<file path="config.mk">
export PLATFORM = asap7
export DESIGN_NAME = dds_phase_gen
export DESIGN_NICKNAME = d
export VERILOG_FILES = /design/src/rtl/dds_pkg.sv /design/src/rtl/dds_rate_div.sv /design/src/rtl/dds_phase_gen.sv
export SDC_FILE = /design/constraint.sdc
export NUM_CORES = 1
export LEC_CHECK = 0
export BUFFER_PORTS_ARGS = -buffer_cell BUFx2_ASAP7_75t_R
export CAP_MARGIN = 25
export CORE_MARGIN = 1
export CORE_UTILIZATION = 40
export CORNER = BC
export CTS_BUF_LIST = BUFx16f_ASAP7_75t_R
export DETAILED_ROUTE_END_ITERATION = 12
export GPL_TIMING_DRIVEN = 1
export PLACE_DENSITY = 0.67
export SETUP_SLACK_MARGIN = 10.0
export SLEW_MARGIN = 20
export SYNTH_ARGS = -nofsm -noshare
export SYNTH_HDL_FRONTEND = slang
export SYNTH_SLANG_ARGS = --single-unit
</file>
<file path="constraint.sdc">
# times in ps, capacitances in fF
create_clock -name clk -period 360 [get_ports clk]
set_input_delay 0 -clock clk [delete_from_list [all_inputs] [get_ports clk]]
set_output_delay 0 -clock clk [all_outputs]
set_load 2 [all_outputs]
</file>
<file path="src/rtl/dds_pkg.sv">
// Shared defaults for the DDS phase generator: accumulator, ROM address,
// sample and rate-divider widths, plus the sine ROM depth derived from them.
package dds_pkg;

    localparam int DDS_ACC_W  = 32;
    localparam int DDS_ADDR_W = 10;
    localparam int DDS_DATA_W = 10;
    localparam int DDS_DIV_W  = 16;

    // Number of entries in the sine ROM addressed by the top accumulator bits.
    localparam int DDS_ROM_DEPTH = 1 << DDS_ADDR_W;

    // Depth of a ROM with the given address width, for non-default builds.
    function automatic int rom_depth(input int addr_w);
        return 1 << addr_w;
    endfunction

endpackage

</file>
<file path="src/rtl/dds_rate_div.sv">
// Sample-rate divider: produces one tick every rate_div+1 enabled cycles.
// Uses >= in the compare so lowering rate_div below the running count
// fires on the next enabled cycle instead of counting through the wrap.
module dds_rate_div
    import dds_pkg::*;
#(
    parameter int DIV_W = DDS_DIV_W
) (
    input  logic             clk,
    input  logic             rst_n,
    input  logic             en,
    input  logic [DIV_W-1:0] rate_div,
    output logic             tick
);

    logic [DIV_W-1:0] cnt_q;
    logic [DIV_W-1:0] cnt_d;

    assign tick = en && (cnt_q >= rate_div);

    // Next count: restart on tick, advance while enabled, otherwise hold.
    always_comb begin
        cnt_d = cnt_q;
        if (tick) begin
            cnt_d = '0;
        end else if (en) begin
            cnt_d = cnt_q + 1'b1;
        end
    end

    // Count register.
    always_ff @(posedge clk or negedge rst_n) begin
        if (!rst_n) begin
            cnt_q <= '0;
        end else begin
            cnt_q <= cnt_d;
        end
    end

endmodule

</file>
<file path="src/rtl/dds_phase_gen.sv">
// DDS phase generator: phase accumulator with a one-deep tuning-word buffer,
// rate-divided stepping and a two-stage sample pipeline around an external
// combinational sine ROM.
// Optional feature: define DDS_PHASE_OFFSET_EN to add the phase_off input,
// which is added to the ROM address with no extra latency.
module dds_phase_gen
    import dds_pkg::*;
#(
    parameter int ACC_W  = DDS_ACC_W,
    parameter int ADDR_W = DDS_ADDR_W,
    parameter int DATA_W = DDS_DATA_W,
    parameter int DIV_W  = DDS_DIV_W
) (
    input  logic              clk,
    input  logic              rst_n,
    input  logic              en,
    input  logic [DIV_W-1:0]  rate_div,
    input  logic [ACC_W-1:0]  ftw,
    input  logic              ftw_valid,
    output logic              ftw_ready,
    input  logic              phase_clr,
`ifdef DDS_PHASE_OFFSET_EN
    input  logic [ADDR_W-1:0] phase_off,
`endif
    output logic [ADDR_W-1:0] rom_addr,
    input  logic [DATA_W-1:0] rom_data,
    output logic [DATA_W-1:0] sample,
    output logic              sample_valid,
    output logic              wrap
);

    logic              tick;
    logic              step_en;
    logic              accept;
    logic [ACC_W-1:0]  step;
    logic [ACC_W:0]    sum_full;

    logic [ACC_W-1:0]  acc_q,        acc_d;
    logic [ACC_W-1:0]  ftw_active_q, ftw_active_d;
    logic [ACC_W-1:0]  pend_word_q,  pend_word_d;
    logic              pend_valid_q, pend_valid_d;
    logic              stg_valid_q,  stg_valid_d;
    logic              stg_carry_q,  stg_carry_d;
    logic [DATA_W-1:0] sample_q,     sample_d;
    logic              out_valid_q,  out_valid_d;
    logic              out_wrap_q,   out_wrap_d;

    dds_rate_div #(
        .DIV_W (DIV_W)
    ) u_rate_div (
        .clk      (clk),
        .rst_n    (rst_n),
        .en       (en),
        .rate_div (rate_div),
        .tick     (tick)
    );

    // A clear in the tick cycle swallows the step entirely: no phase advance,
    // no word consumption and no sample.
    assign step_en   = tick && !phase_clr;
    assign ftw_ready = !pend_valid_q;
    assign accept    = ftw_valid && ftw_ready;
    assign step      = pend_valid_q ? pend_word_q : ftw_active_q;
    assign sum_full  = {1'b0, acc_q} + {1'b0, step};

`ifdef DDS_PHASE_OFFSET_EN
    assign rom_addr = acc_q[ACC_W-1 -: ADDR_W] + phase_off;
`else
    assign rom_addr = acc_q[ACC_W-1 -: ADDR_W];
`endif

    assign sample       = sample_q;
    assign sample_valid = out_valid_q;
    assign wrap         = out_wrap_q;

    // Next-state for accumulator, tuning-word buffer and sample pipeline.
    always_comb begin
        acc_d        = acc_q;
        ftw_active_d = ftw_active_q;
        pend_word_d  = pend_word_q;
        pend_valid_d = pend_valid_q;

        if (phase_clr) begin
            acc_d = '0;
        end else if (step_en) begin
            acc_d = sum_full[ACC_W-1:0];
        end

        // A pending word is used by the step that consumes it, then retired.
        if (step_en && pend_valid_q) begin
            ftw_active_d = pend_word_q;
            pend_valid_d = 1'b0;
        end

        // Acceptance only happens while the buffer is empty, so it never
        // collides with a consumption in the same cycle.
        if (accept) begin
            pend_word_d  = ftw;
            pend_valid_d = 1'b1;
        end

        // Stage 1 marks the step; the ROM sees the new address during it.
        stg_valid_d = step_en;
        stg_carry_d = step_en && sum_full[ACC_W];

        // Stage 2 captures the ROM word and presents it with its carry.
        sample_d    = stg_valid_q ? rom_data : sample_q;
        out_valid_d = stg_valid_q;
        out_wrap_d  = stg_valid_q && stg_carry_q;
    end

    // State registers with asynchronous clear.
    always_ff @(posedge clk or negedge rst_n) begin
        if (!rst_n) begin
            acc_q        <= '0;
            ftw_active_q <= '0;
            pend_word_q  <= '0;
            pend_valid_q <= 1'b0;
            stg_valid_q  <= 1'b0;
            stg_carry_q  <= 1'b0;
            sample_q     <= '0;
            out_valid_q  <= 1'b0;
            out_wrap_q   <= 1'b0;
        end else begin
            acc_q        <= acc_d;
            ftw_active_q <= ftw_active_d;
            pend_word_q  <= pend_word_d;
            pend_valid_q <= pend_valid_d;
            stg_valid_q  <= stg_valid_d;
            stg_carry_q  <= stg_carry_d;
            sample_q     <= sample_d;
            out_valid_q  <= out_valid_d;
            out_wrap_q   <= out_wrap_d;
        end
    end

endmodule
</file>
# [Yosys cells after proc, flatten, opt, wreduce, memory -nomap -nowiden]
# Cells that the tools add are included.
[classes] multipliers=0 n_addsub=2 bitwise=0 div_mod_pow=0 n_lt_le_gt_ge=1 eq_ne=0 reduce_logical=11 n_mux=7 shift=0
[op_table] op="$mux 32" count=3
[op_table] op="$add 32x32->33" count=1
[op_table] op="$mux 16" count=2
[op_table] op="$add 16x1->16 const B" count=1
[op_table] op="$ge 16x16->1" count=1
[op_table] op="$logic_and 1x1->1" count=6
[op_table] op="$reduce_bool 2->1" count=3
[op_table] op="$logic_not 1->1" count=2
[op_table] op="$mux 1" count=2
[totals] wordCells=31 memories=0 input_bits=63 ramBits=0 latchBits=0 register_bits=127 output_inout_bits=23 romBits=0

# [Depth between registers and ports, before layout]
# Gate-level depths: netlist (run 1).
[logic_depth] depth_word=6 ltp_mapped=14 mapped_depth_nobuf=10

# [Hierarchy]
# Synthesis (run 1) repeated with hierarchy kept, for this count alone.
[hier_totals] hier_cells=904 area_unflattened_um2=127.983
[by_module_without_submodules] module="dds_phase_gen" seq_area_each_um2=42.078 area_each_um2=110.385 instances=1 cells_per_inst=790
[by_module_without_submodules] module="dds_rate_div" seq_area_each_um2=6.065 area_each_um2=17.598 instances=1 cells_per_inst=114

# [Worst setup path before layout (run 1)]
# No wires, ideal clock.
[synth_path] kind="register to register" from="reg pend_valid_q" to="reg acc_q[28]" path_stages_with_launch=14 setup_time_ps=14.6 t_required_ps=345.4 arrival_time_ps=302.3 slack_ps=43.0 period_less_slack_ps=317.0 path_cell_list="DFFASRHQNx1 BUFx3 BUFx2 AND2x2 AOI21x1 FAx1 MAJx2 OAI21x1 AO21x2 AO21x1 BUFx3 OA21x2 OA31x2 AO21x2"
[synth_via] elab_chain_cells=4
[synth_lines] item="start, declared" line_no="dds_phase_gen.sv:41" source="logic pend_valid_q, pend_valid_d;"
[synth_lines] item="start signal, assigned" line_no="dds_phase_gen.sv:128" source="pend_valid_q <= pend_valid_d;"
[synth_lines] item="$mux 32" line_no="dds_phase_gen.sv:63" source="assign step = pend_valid_q ? pend_word_q : ftw_active_q;"
[synth_lines] item="$add 32x32->33" line_no="dds_phase_gen.sv:64" source="assign sum_full = {1'b0, acc_q} + {1'b0, step};"
[synth_lines] item="$mux 32" line_no="dds_phase_gen.sv:85" source="end else if (step_en) begin"
[synth_lines] item="$mux 32" line_no="dds_phase_gen.sv:83" source="if (phase_clr) begin"
[synth_lines] item="end signal, assigned" line_no="dds_phase_gen.sv:115" source="acc_q <= '0;"
[synth_lines] item="end signal, assigned" line_no="dds_phase_gen.sv:125" source="acc_q <= acc_d;"
[synth_lines] item="end, declared" line_no="dds_phase_gen.sv:38" source="logic [ACC_W-1:0] acc_q, acc_d;"
# Every way passes these cells. The select of a mux whose other input is x is not followed.
# A chain may end at the register's enable or synchronous reset.

# [Worst setup path after layout (run 1)]
[layout_path] from="reg u_rate_div.cnt_q[13]" to="reg ftw_active_q[4]"
[layout_via] elab_chain_cells=4
[layout_lines] item="start, declared" line_no="dds_rate_div.sv:16" source="logic [DIV_W-1:0] cnt_q;"
[layout_lines] item="start signal, assigned" line_no="dds_rate_div.sv:36" source="cnt_q <= cnt_d;"
[layout_lines] item="$ge 16x16->1" line_no="dds_rate_div.sv:19" source="assign tick = en && (cnt_q >= rate_div);"
[layout_lines] item="$logic_and 1x1->1" line_no="dds_rate_div.sv:19"
[layout_lines] item="$logic_and 1x1->1" line_no="dds_phase_gen.sv:60" source="assign step_en = tick && !phase_clr;"
[layout_lines] item="$logic_and 1x1->1" line_no="dds_phase_gen.sv:90" source="if (step_en && pend_valid_q) begin"
[layout_lines] item="end signal, assigned" line_no="dds_phase_gen.sv:126" source="ftw_active_q <= ftw_active_d;"
[layout_lines] item="end, declared" line_no="dds_phase_gen.sv:39" source="logic [ACC_W-1:0] ftw_active_q, ftw_active_d;"
# Every way passes these cells.

==> results.json, run 1 <==
{
  "slew_violations": 0,
  "synth_top_area_cell": "DFFASRHQNx1",
  "ys_ff_latch": 127,
  "startpoint_type": "flip-flop",
  "postRouteAntennaNets": 0,
  "clockBufferDepth": 2,
  "start_util": 0.404,
  "die_area_sq_um": 388,
  "crit_path_end_kind": "flip-flop",
  "cp.required_ps": 390,
  "stdcell_area_sq_um": 159,
  "grt_pass1_wl_um": 4430,
  "ios": 86,
  "grt_pass1_vias": 9085,
  "p_leak_uw": 0.0896,
  "ys_seq_area_frac": 0.384,
  "final_common_cell": "BUFx2",
  "path_max_fanout": 42,
  "rsz0062_at_grt": "no",
  "drcViolationCount": 0,
  "h-tree-depth": 4,
  "antenna_cells": 0,
  "setup_tns_ps": 0,
  "p_int_uw": 1940,
  "crit_type": "flip-flop to flip-flop",
  "switchingPower_uw": 1130,
  "nFillCells": 1465,
  "wl_per_cell_um": 1.99,
  "worstHoldPathCells": 6,
  "swShare": 0.368,
  "wirelength_um": 2810,
  "fmax_ghz": 2.91,
  "async_flop_share": 1.00,
  "hold_ws_ps": -3.43,
  "viasPerCell": 6.97,
  "initialDrtViolationCount": 267,
  "cap_violations": 0,
  "hold_viol": 14,
  "clkSlewWorstSetupHoldPaths_ps": 11,
  "yosys_warnings": 1,
  "nets": 1335,
  "core_sq_um": 310,
  "r2r_cells": 9,
  "ir_drop_uv": 7130,
  "rows": 65,
  "post-dp-hpwl_um": 1880,
  "grtUsageTotal": 0.0879,
  "fp.dieH_um": 19.7,
  "min_path_type": "primary input to flip-flop",
  "synth.top_cell.area_share": 0.384,
  "portBuffers": 85,
  "setup_viol": 0,
  "status": "complete, but fails checks",
  "placed_area_sq_um": 138,
  "power_density_nw_per_um2": 19300,
  "fp.dieW_um": 19.7,
  "cts_buffers": 17,
  "cts_sinks": 127,
  "synth_area_sq_um": 125,
  "syn_avg_cell_area_sq_um": 0.142,
  "critical_path_arrival_ps": 374,
  "area_growth_pct": 27.1,
  "period_minus_slack_ps": 344,
  "synthCells": 885,
  "violations": "negative hold slack",
  "slew_headroom": 0.624,
  "synth_cell_types": 44,
  "netlist_top_cells_area": "DFFASRHQNx1 (38%), AO21x1 (5.7%), XNOR2x2 (4.9%), AND2x2 (4.2%), NAND2x1 (4.0%)",
  "grt_start_max_net_pins": 46,
  "seqCellArea_sq_um": 48.1,
  "cts_resized": 0,
  "gr-total-overflow": 0,
  "clk_latency_ps": 64,
  "p_clk_frac": 0.246,
  "seq_power_share": 0.296,
  "fin_crit_sh": 0.956,
  "mostFrequentLayoutCells": "BUFx2 (274), DFFASRHQNx1 (127), TIEHIx1 (127)",
  "cts_tree": "done",
  "drive_gt1_frac": 0.456,
  "pwr-share-comb": 0.458,
  "worstMarginPinSlew_ps": 120,
  "first_pass_iters": 4,
  "final.setup_skew_ps": 23.0,
  "synth_ff_type": "DFFASRHQNx1",
  "multi_input_area_sq_um": 69.4,
  "num_vias": 9849,
  "root_buffer": "BUFx16f",
  "gp_congestion": 0.573
}
==> what timing repair did <==
item                                    CTS  global route
setup buffers                             0             1
hold buffers                            180            10
hold endpoints to repair                108            14
endpoints found under the setup margin    0             1
==> worst max-delay path, cell delays in order (launching register included) <==
cell,delay (ps)
DFFASRHQNx1,60
AO22x1,29
OR4x1,30
OR5x1,27
AO21x1,20
AO21x1,26
OR3x1,28
BUFx6f,21
NAND2x1,20
OA21x2,18
==> per-layer routing <==
layer / up-vias / wire (um) / global-route usage
M1: 3723 / - / -
M2: 5458 / 1120 / 0.212
M3: 586 / 1370 / 0.176
M4: 82 / 239 / 0.0212
M5: 0 / 79 / 0.0194
M6: 0 / 0 / 0
M7: - / 0 / 0
==> path summary, 6_finish.rpt <==
kind	startpoint	slack, ps	end
setup / recovery	u_rate_div.cnt_q[13]	16	ftw_active_q[4]
hold / removal	rom_data[6]	-3	sample[6]
setup reg to reg	u_rate_div.cnt_q[13]	16	ftw_active_q[4]
hold reg to reg	stg_carry_q	30	wrap
max in group asynchronous	rst_n	280	acc_q[19]
min in group asynchronous	rst_n	8	ftw_active_q[12]
==> area by class of cell <==
type / count / share of cell area
multi-input cells: 633 / 0.436
flip-flops and latches: 127 / 0.302
repair buffers: 290 / 0.136
tie cells: 127 / 0.0349
clock buffers: 17 / 0.0343
well taps: 130 / 0.0238
inverters: 75 / 0.0212
clock inverters: 15 / 0.0110
==> Yosys cell counts (2+ instances only) <==
| cell type | number |
|---|---|
| BUFx3 | 10 |
| OR4x1 | 7 |
| XNOR2x2 | 38 |
| NAND2x1 | 57 |
| DFFASRHQNx1 | 127 |
| AOI211x1 | 6 |
| MAJx2 | 24 |
| AO32x1 | 5 |
| AND2x2 | 60 |
| AO211x2 | 2 |
| NAND3x1 | 2 |
| XOR2x1 | 2 |
| XNOR2x1 | 2 |
| NOR2x1 | 41 |
| XOR2x2 | 17 |
| OR2x2 | 15 |
| AND4x1 | 21 |
| INVx4 | 2 |
| AO31x2 | 13 |
| AND3x1 | 43 |
| OR3x1 | 27 |
| INVx1 | 73 |
| AO21x2 | 8 |
| OA21x2 | 47 |
| BUFx6f | 5 |
| OA22x2 | 4 |
| AOI21x1 | 24 |
| AO22x1 | 13 |
| AO221x1 | 13 |
| OA211x2 | 32 |
| AO21x1 | 81 |
| NOR3x1 | 2 |
| OAI21x1 | 20 |
| BUFx2 | 32 |
==> per-stage QoR <==
step | hold WS [ps] | util | std cells | power (uW) | worst slack (ps)
floorplan | -16.9 | - | 1011 | 2010 | 43.0
global placement | 13.8 | 0.445 | 1191 | 2160 | 36.2
detailed placement | 14.0 | 0.445 | 1191 | 2170 | 32.6
CTS | 0.158 | 0.511 | 1403 | 3050 | 26.5
global route | -0.328 | 0.514 | 1414 | 3170 | 14.7
finish | -3.43 | 0.514 | 1414 | 3080 | 15.9
==> flip-flops by register name, indices dropped and copies added, names as in the netlist <==
register and flops:
acc_q 32, ftw_active_q 32, pend_word_q 32, u_rate_div.cnt_q 16, sample 10, out_valid_d 1, pend_valid_q 1, sample_valid 1
stg_carry_q 1, wrap 1
==> power by group through the flow <==
stage                     Clock (uW)  Combinational, uW  Sequential, uW
final                            758               1410             910
after global routing             780               1470             922
after CTS                        752               1390             910
after detailed placement           0               1250             918
after global placement             0               1250             917
after floorplan                    0               1120             892
==> kinds of logic (layout without fill, tap and decap cells) <==
family,Yosys count,after routing,share of synthesized area
AOI/OAI and AO/OA,272,272,0.252
xor gates and xnor gates,59,59,0.0760
adders and majority gates,25,25,0.0268
buffers and inverters,124,397,0.0613
DFF,127,127,0.384
other,1,127,0.000349
and+or+nand+nor,277,277,0.199
Power figures use the tool's default switching activity.
==> run 2: changes to the inputs <==
--- a/config.mk
+++ b/config.mk
@@ -14,6 +14,7 @@
 export DETAILED_ROUTE_END_ITERATION = 12
 export GPL_TIMING_DRIVEN = 1
 export PLACE_DENSITY = 0.67
+export RECOVER_POWER = 50
 export SETUP_SLACK_MARGIN = 10.0
 export SLEW_MARGIN = 20
 export SYNTH_ARGS = -nofsm -noshare
==> run 2 against run 1 <==
Against the previous run: the flow still finishes with violations (negative hold slack); first-iteration DRC count unchanged; wire length unchanged; clock skew unchanged; flip-flop and latch count unchanged; non-clock buffer count is the same; utilization hardly changed; critical path type unchanged.
==> results.json, run 2 (same netlist as run 1, synthesis figures left out) <==
{
  "status": "complete, but fails checks",
  "violations": "negative hold slack",
  "grt_start_max_net_pins": 46,
  "worstPathCellList": "AO22x1 -> OR4x1 -> OR5x1 -> AO21x1 -> AO21x1 -> OR3x1 -> BUFx6f -> NAND2x1 -> OA21x2",
  "p_clk_frac": 0.246,
  "endpoint": "ftw_active_q[4]",
  "initialDrtViolationCount": 267,
  "fmax_ghz": 2.91,
  "post-dp-hpwl_um": 1880,
  "p_leak_uw": 0.0895,
  "gp_congestion": 0.573,
  "startpoint_type": "flip-flop",
  "cts_tree": "done",
  "drcViolationCount": 0,
  "min_path_type": "primary input to flip-flop",
  "grtUsageTotal": 0.0879,
  "crit_path_end_kind": "flip-flop",
  "cts_sinks": 127,
  "gr-total-overflow": 0,
  "grt_pass1_vias": 9085,
  "grt_pass1_wl_um": 4430,
  "r2r-start": "u_rate_div.cnt_q[13]",
  "ios": 86,
  "r2r_cells": 9,
  "clk_latency_ps": 64,
  "rows": 65,
  "viasPerCell": 6.96,
  "cp.required_ps": 390,
  "hold_viol": 14,
  "path_max_fanout": 42,
  "drive_gt1_frac": 0.456,
  "ir_drop_uv": 7130,
  "critical_path.max_stage_delay_ps": 60,
  "power_density_nw_per_um2": 19300,
  "core_sq_um": 310,
  "hp-start": "rom_data[6]",
  "clockBufferDepth": 2,
  "worstMarginPinSlew_ps": 147,
  "reg2reg_to": "ftw_active_q[4]",
  "wirelength_um": 2810,
  "switchingPower_uw": 1130,
  "place_inst": 1191,
  "cts_resized": 0,
  "reg_top3": "acc_q (32), ftw_active_q (32), pend_word_q (32)",
  "nets": 1335,
  "clkSlewWorstSetupHoldPaths_ps": 11,
  "period_minus_slack_ps": 344,
  "fp.dieW_um": 19.7,
  "area_growth_pct": 27.0,
  "mostFrequentLayoutCells": "BUFx2 (277), DFFASRHQNx1 (127), TIEHIx1 (127)",
  "rsz0062_at_grt": "no",
  "seq_power_share": 0.296,
  "nFillCells": 1466,
  "root_buffer": "BUFx16f",
  "crit_path_frequent_cell": "AO21x1",
  "reg2reg_slack_ps": 16,
  "seqCellArea_sq_um": 48.1,
  "p_int_uw": 1940,
  "crit_type": "flip-flop to flip-flop",
  "final_cells": 1414,
  "start_util": 0.404,
  "multi_input_area_sq_um": 69.4,
  "first_pass_iters": 4,
  "swShare": 0.368,
  "wl_per_cell_um": 1.99,
  "final_common_cell": "BUFx2",
  "setup_tns_ps": 0,
  "fp.dieH_um": 19.7,
  "slew_violations": 0,
  "cap_violations": 0,
  "setup_viol": 0,
  "fin_crit_sh": 0.956,
  "postRouteAntennaNets": 0,
  "num_vias": 9848,
  "hold_ws_ps": -3.43,
  "antenna_cells": 0,
  "slowest_stage": "DFFASRHQNx1",
  "h-tree-depth": 4,
  "crit_start": "u_rate_div.cnt_q[13]",
  "final.setup_skew_ps": 23.0,
  "cts_buffers": 17,
  "portBuffers": 85,
  "pwr-share-comb": 0.458,
  "critical_path_arrival_ps": 374,
  "slew_headroom": 0.542,
  "die_area_sq_um": 388
}
-- run 2: metrics by stage --
step                cell area, sq um  setup slack, ps  utilization  total power (uW)
floorplan                        131             43.0            -              2010
global placement                 138             36.2        0.445              2160
detailed placement               138             32.6        0.445              2170
CTS                              158             26.5        0.511              3050
global route                     159             14.7        0.513              3170
finish                           159             15.9        0.513              3080
-- run 2: cell type report --
class | count | area share
clock buffer | 17 | 0.0343
tie | 127 | 0.0349
tap | 130 | 0.0238
timing repair buffer | 290 | 0.136
multi-input combinational | 633 | 0.436
clock inverter | 15 | 0.0110
inverter | 75 | 0.0212
sequential | 127 | 0.303
-- run 2: how the worst min path moves through the flow --
stage	slack, ps	cells after the start	endpoint
6_report	-3	6	sample[6]
5_1_grt	-0.3	6	sample[0]
4_1_cts	0.2	4	ftw_active_q[8]
3_5_place_dp	14	2	u_rate_div.cnt_q[0]
3_3_place_gp	14	2	sample[1]
2_1_floorplan	-17	0	acc_q[0]
-- run 2: routing by layer --
layer / GRT usage / vias to the layer above / routed length, um
M6: 0 / 0 / 0
M7: 0 / - / 0
M4: 0.0212 / 82 / 243
M5: 0.0194 / 0 / 79
M1: - / 3723 / -
M2: 0.212 / 5452 / 1120
M3: 0.176 / 591 / 1370
-- run 2: power by group through the flow --
stage | logic (uW) | registers (uW) | clock network (uW)
after global routing | 1470 | 923 | 780
after global placement | 1250 | 917 | 0
after detailed placement | 1250 | 918 | 0
after CTS | 1390 | 910 | 752
after floorplan | 1120 | 892 | 0
final | 1410 | 910 | 758
-- run 2: timing repair --
action / CTS / global route
setup buffers: 0 / 1
endpoints found under the hold margin: 108 / 14
endpoints found under the setup margin: 0 / 1
hold buffers: 180 / 10
-- run 2: worst max-delay path: cells and delay by family, from the launching register on --
kind                   cells  cell delay, ps
and+or+nand+nor            4             105
AOI/OAI and AO/OA          4              93
DFF                        1              60
buffers and inverters      1              21
==> run 3: changes to the inputs <==
--- a/config.mk
+++ b/config.mk
@@ -7,6 +7,7 @@
 export LEC_CHECK = 0
 export BUFFER_PORTS_ARGS = -buffer_cell BUFx2_ASAP7_75t_R
 export CAP_MARGIN = 25
+export CORE_ASPECT_RATIO = 0.8
 export CORE_MARGIN = 1
 export CORE_UTILIZATION = 40
 export CORNER = BC
==> run 3 against run 2 <==
Against the previous run: the flow now finishes without violations; via count down 1.4%; utilization down 0.33 points; final cell count down 1.8%; power down 1.3%; register-to-register slack better by 8 ps; critical path type unchanged.
==> results.json, run 3 (same netlist as run 1, synthesis figures left out) <==
{
  "area_growth_pct": 25.7,
  "viasPerCell": 6.99,
  "fmax_ghz": 2.98,
  "wl_per_cell_um": 1.98,
  "grtUsageTotal": 0.0873,
  "gr-total-overflow": 0,
  "postRouteAntennaNets": 0,
  "cts_setup_buffers": 0,
  "final_common_cell": "BUFx2",
  "gp_congestion": 0.602,
  "ir_drop_uv": 6600,
  "grt_pass1_vias": 9055,
  "slowest_stage": "DFFASRHQNx1",
  "ios": 86,
  "wl_m4_um": 228,
  "grt_pass1_wl_um": 4420,
  "rsz0062_at_grt": "no",
  "initialDrtViolationCount": 320,
  "cap_violations": 0,
  "final_cells": 1388,
  "period_minus_slack_ps": 336,
  "antenna_cells": 0,
  "fin_crit_sh": 0.933,
  "crit_type": "flip-flop to flip-flop",
  "cts_hold_buffers": 181,
  "p_total_uw": 3040,
  "h-tree-depth": 4,
  "slew_headroom": 0.526,
  "cts_buffers": 17,
  "crit_path_end_kind": "flip-flop",
  "power_density_nw_per_um2": 19300,
  "clockBufferDepth": 2,
  "crit_path_frequent_cell": "AO21x2",
  "nFillCells": 1544,
  "p_leak_uw": 0.0887,
  "hold_ws_ps": 4.82,
  "cts_resized": 0,
  "worstPathCellList": "BUFx6f -> AND2x2 -> AOI21x1 -> FAx1 -> MAJx2 -> OAI21x1 -> AO21x2 -> AO21x1 -> OA21x2 -> OA31x2 -> AO21x2",
  "grt_start_max_net_pins": 57,
  "crit_family": "compound AO/OA/AOI/OAI gates",
  "portBuffers": 85,
  "die_area_sq_um": 388,
  "cp.required_ps": 388,
  "clkSlewWorstSetupHoldPaths_ps": 9,
  "startpoint_type": "flip-flop",
  "clk_latency_ps": 56,
  "num_vias": 9708,
  "rows": 58,
  "drive_gt1_frac": 0.450,
  "reg2reg_slack_ps": 24,
  "first_pass_iters": 4,
  "dr_wl_m3_um": 1360,
  "cp.buffers_inverters": 1,
  "status": "completed",
  "fp.dieW_um": 21.8,
  "fp.dieH_um": 17.8,
  "setup_tns_ps": 0,
  "place_inst": 1174,
  "nets": 1324,
  "path_max_fanout": 37,
  "critical_path_arrival_ps": 364,
  "slew_violations": 0,
  "reg_top3": "acc_q (32), ftw_active_q (32), pend_word_q (32)",
  "cts_sinks": 127,
  "final.setup_skew_ps": 15.6,
  "drcViolationCount": 0,
  "mostFrequentLayoutCells": "BUFx2 (270), DFFASRHQNx1 (127), TIEHIx1 (127)",
  "root_buffer": "BUFx16f",
  "wirelength_um": 2750,
  "cts_tree": "done",
  "hold_viol": 0,
  "start_util": 0.406,
  "critical_path.max_stage_delay_ps": 48,
  "wl_m2_um": 1080,
  "setup_viol": 0,
  "worstMarginPinSlew_ps": 152,
  "core_sq_um": 309,
  "post-dp-hpwl_um": 1890,
  "min_path_type": "primary input to flip-flop"
}
## run 3: tightest hold or removal path, delay by kind of cell
kind,cells,cell delay [ps]
buf+inv,3,39
simple gates,3,33
## run 3: layout make-up
class                           count  area, sq um  share of cell area
Tie cell                          127         5.55              0.0353
Timing Repair Buffer              279         20.8               0.132
Multi-Input combinational cell    633         69.4               0.441
Clock buffer                       17         5.45              0.0346
Inverter                           75         3.37              0.0214
Sequential cell                   127         48.1               0.306
Clock inverter                     14         1.36             0.00861
Tap cell                          116         3.38              0.0215
## run 3: report_power, final
group | internal (uW) | switching [uW] | total, uW
clock | 455 | 277 | 732
combinational | 739 | 659 | 1400
sequential | 735 | 171 | 907
## run 3: path summary, 6_finish.rpt
check | from | end | cells past startpoint
worst max-delay path | pend_valid_q | acc_q[28] | 11
worst min-delay path | en | u_rate_div.cnt_q[1] | 6
worst max register to register | pend_valid_q | acc_q[28] | 11
worst min register to register | stg_carry_q | wrap | 1
max in group asynchronous | rst_n | ftw_active_q[19] | 6
min in group asynchronous | rst_n | acc_q[31] | 5
## run 3: metrics by stage
stage                     cell area (sq um)  utilization  setup WS, ps
after floorplan                         131            -          43.0
after global placement                  137        0.445          44.6
after detailed placement                137        0.445          39.4
after CTS                               157        0.510          33.4
after global routing                    157        0.510          15.3
final                                   157        0.510          24.3
## run 3: metal layers
metal | GRT usage | part of all wire | vias to the layer above
M1 | - | - | 3696
M2 | 0.204 | 0.39 | 5448
M3 | 0.178 | 0.50 | 483
M4 | 0.0240 | 0.083 | 81
M5 | 0.0209 | 0.026 | 0
M6 | 0 | 0 | 0
M7 | 0 | 0 | -
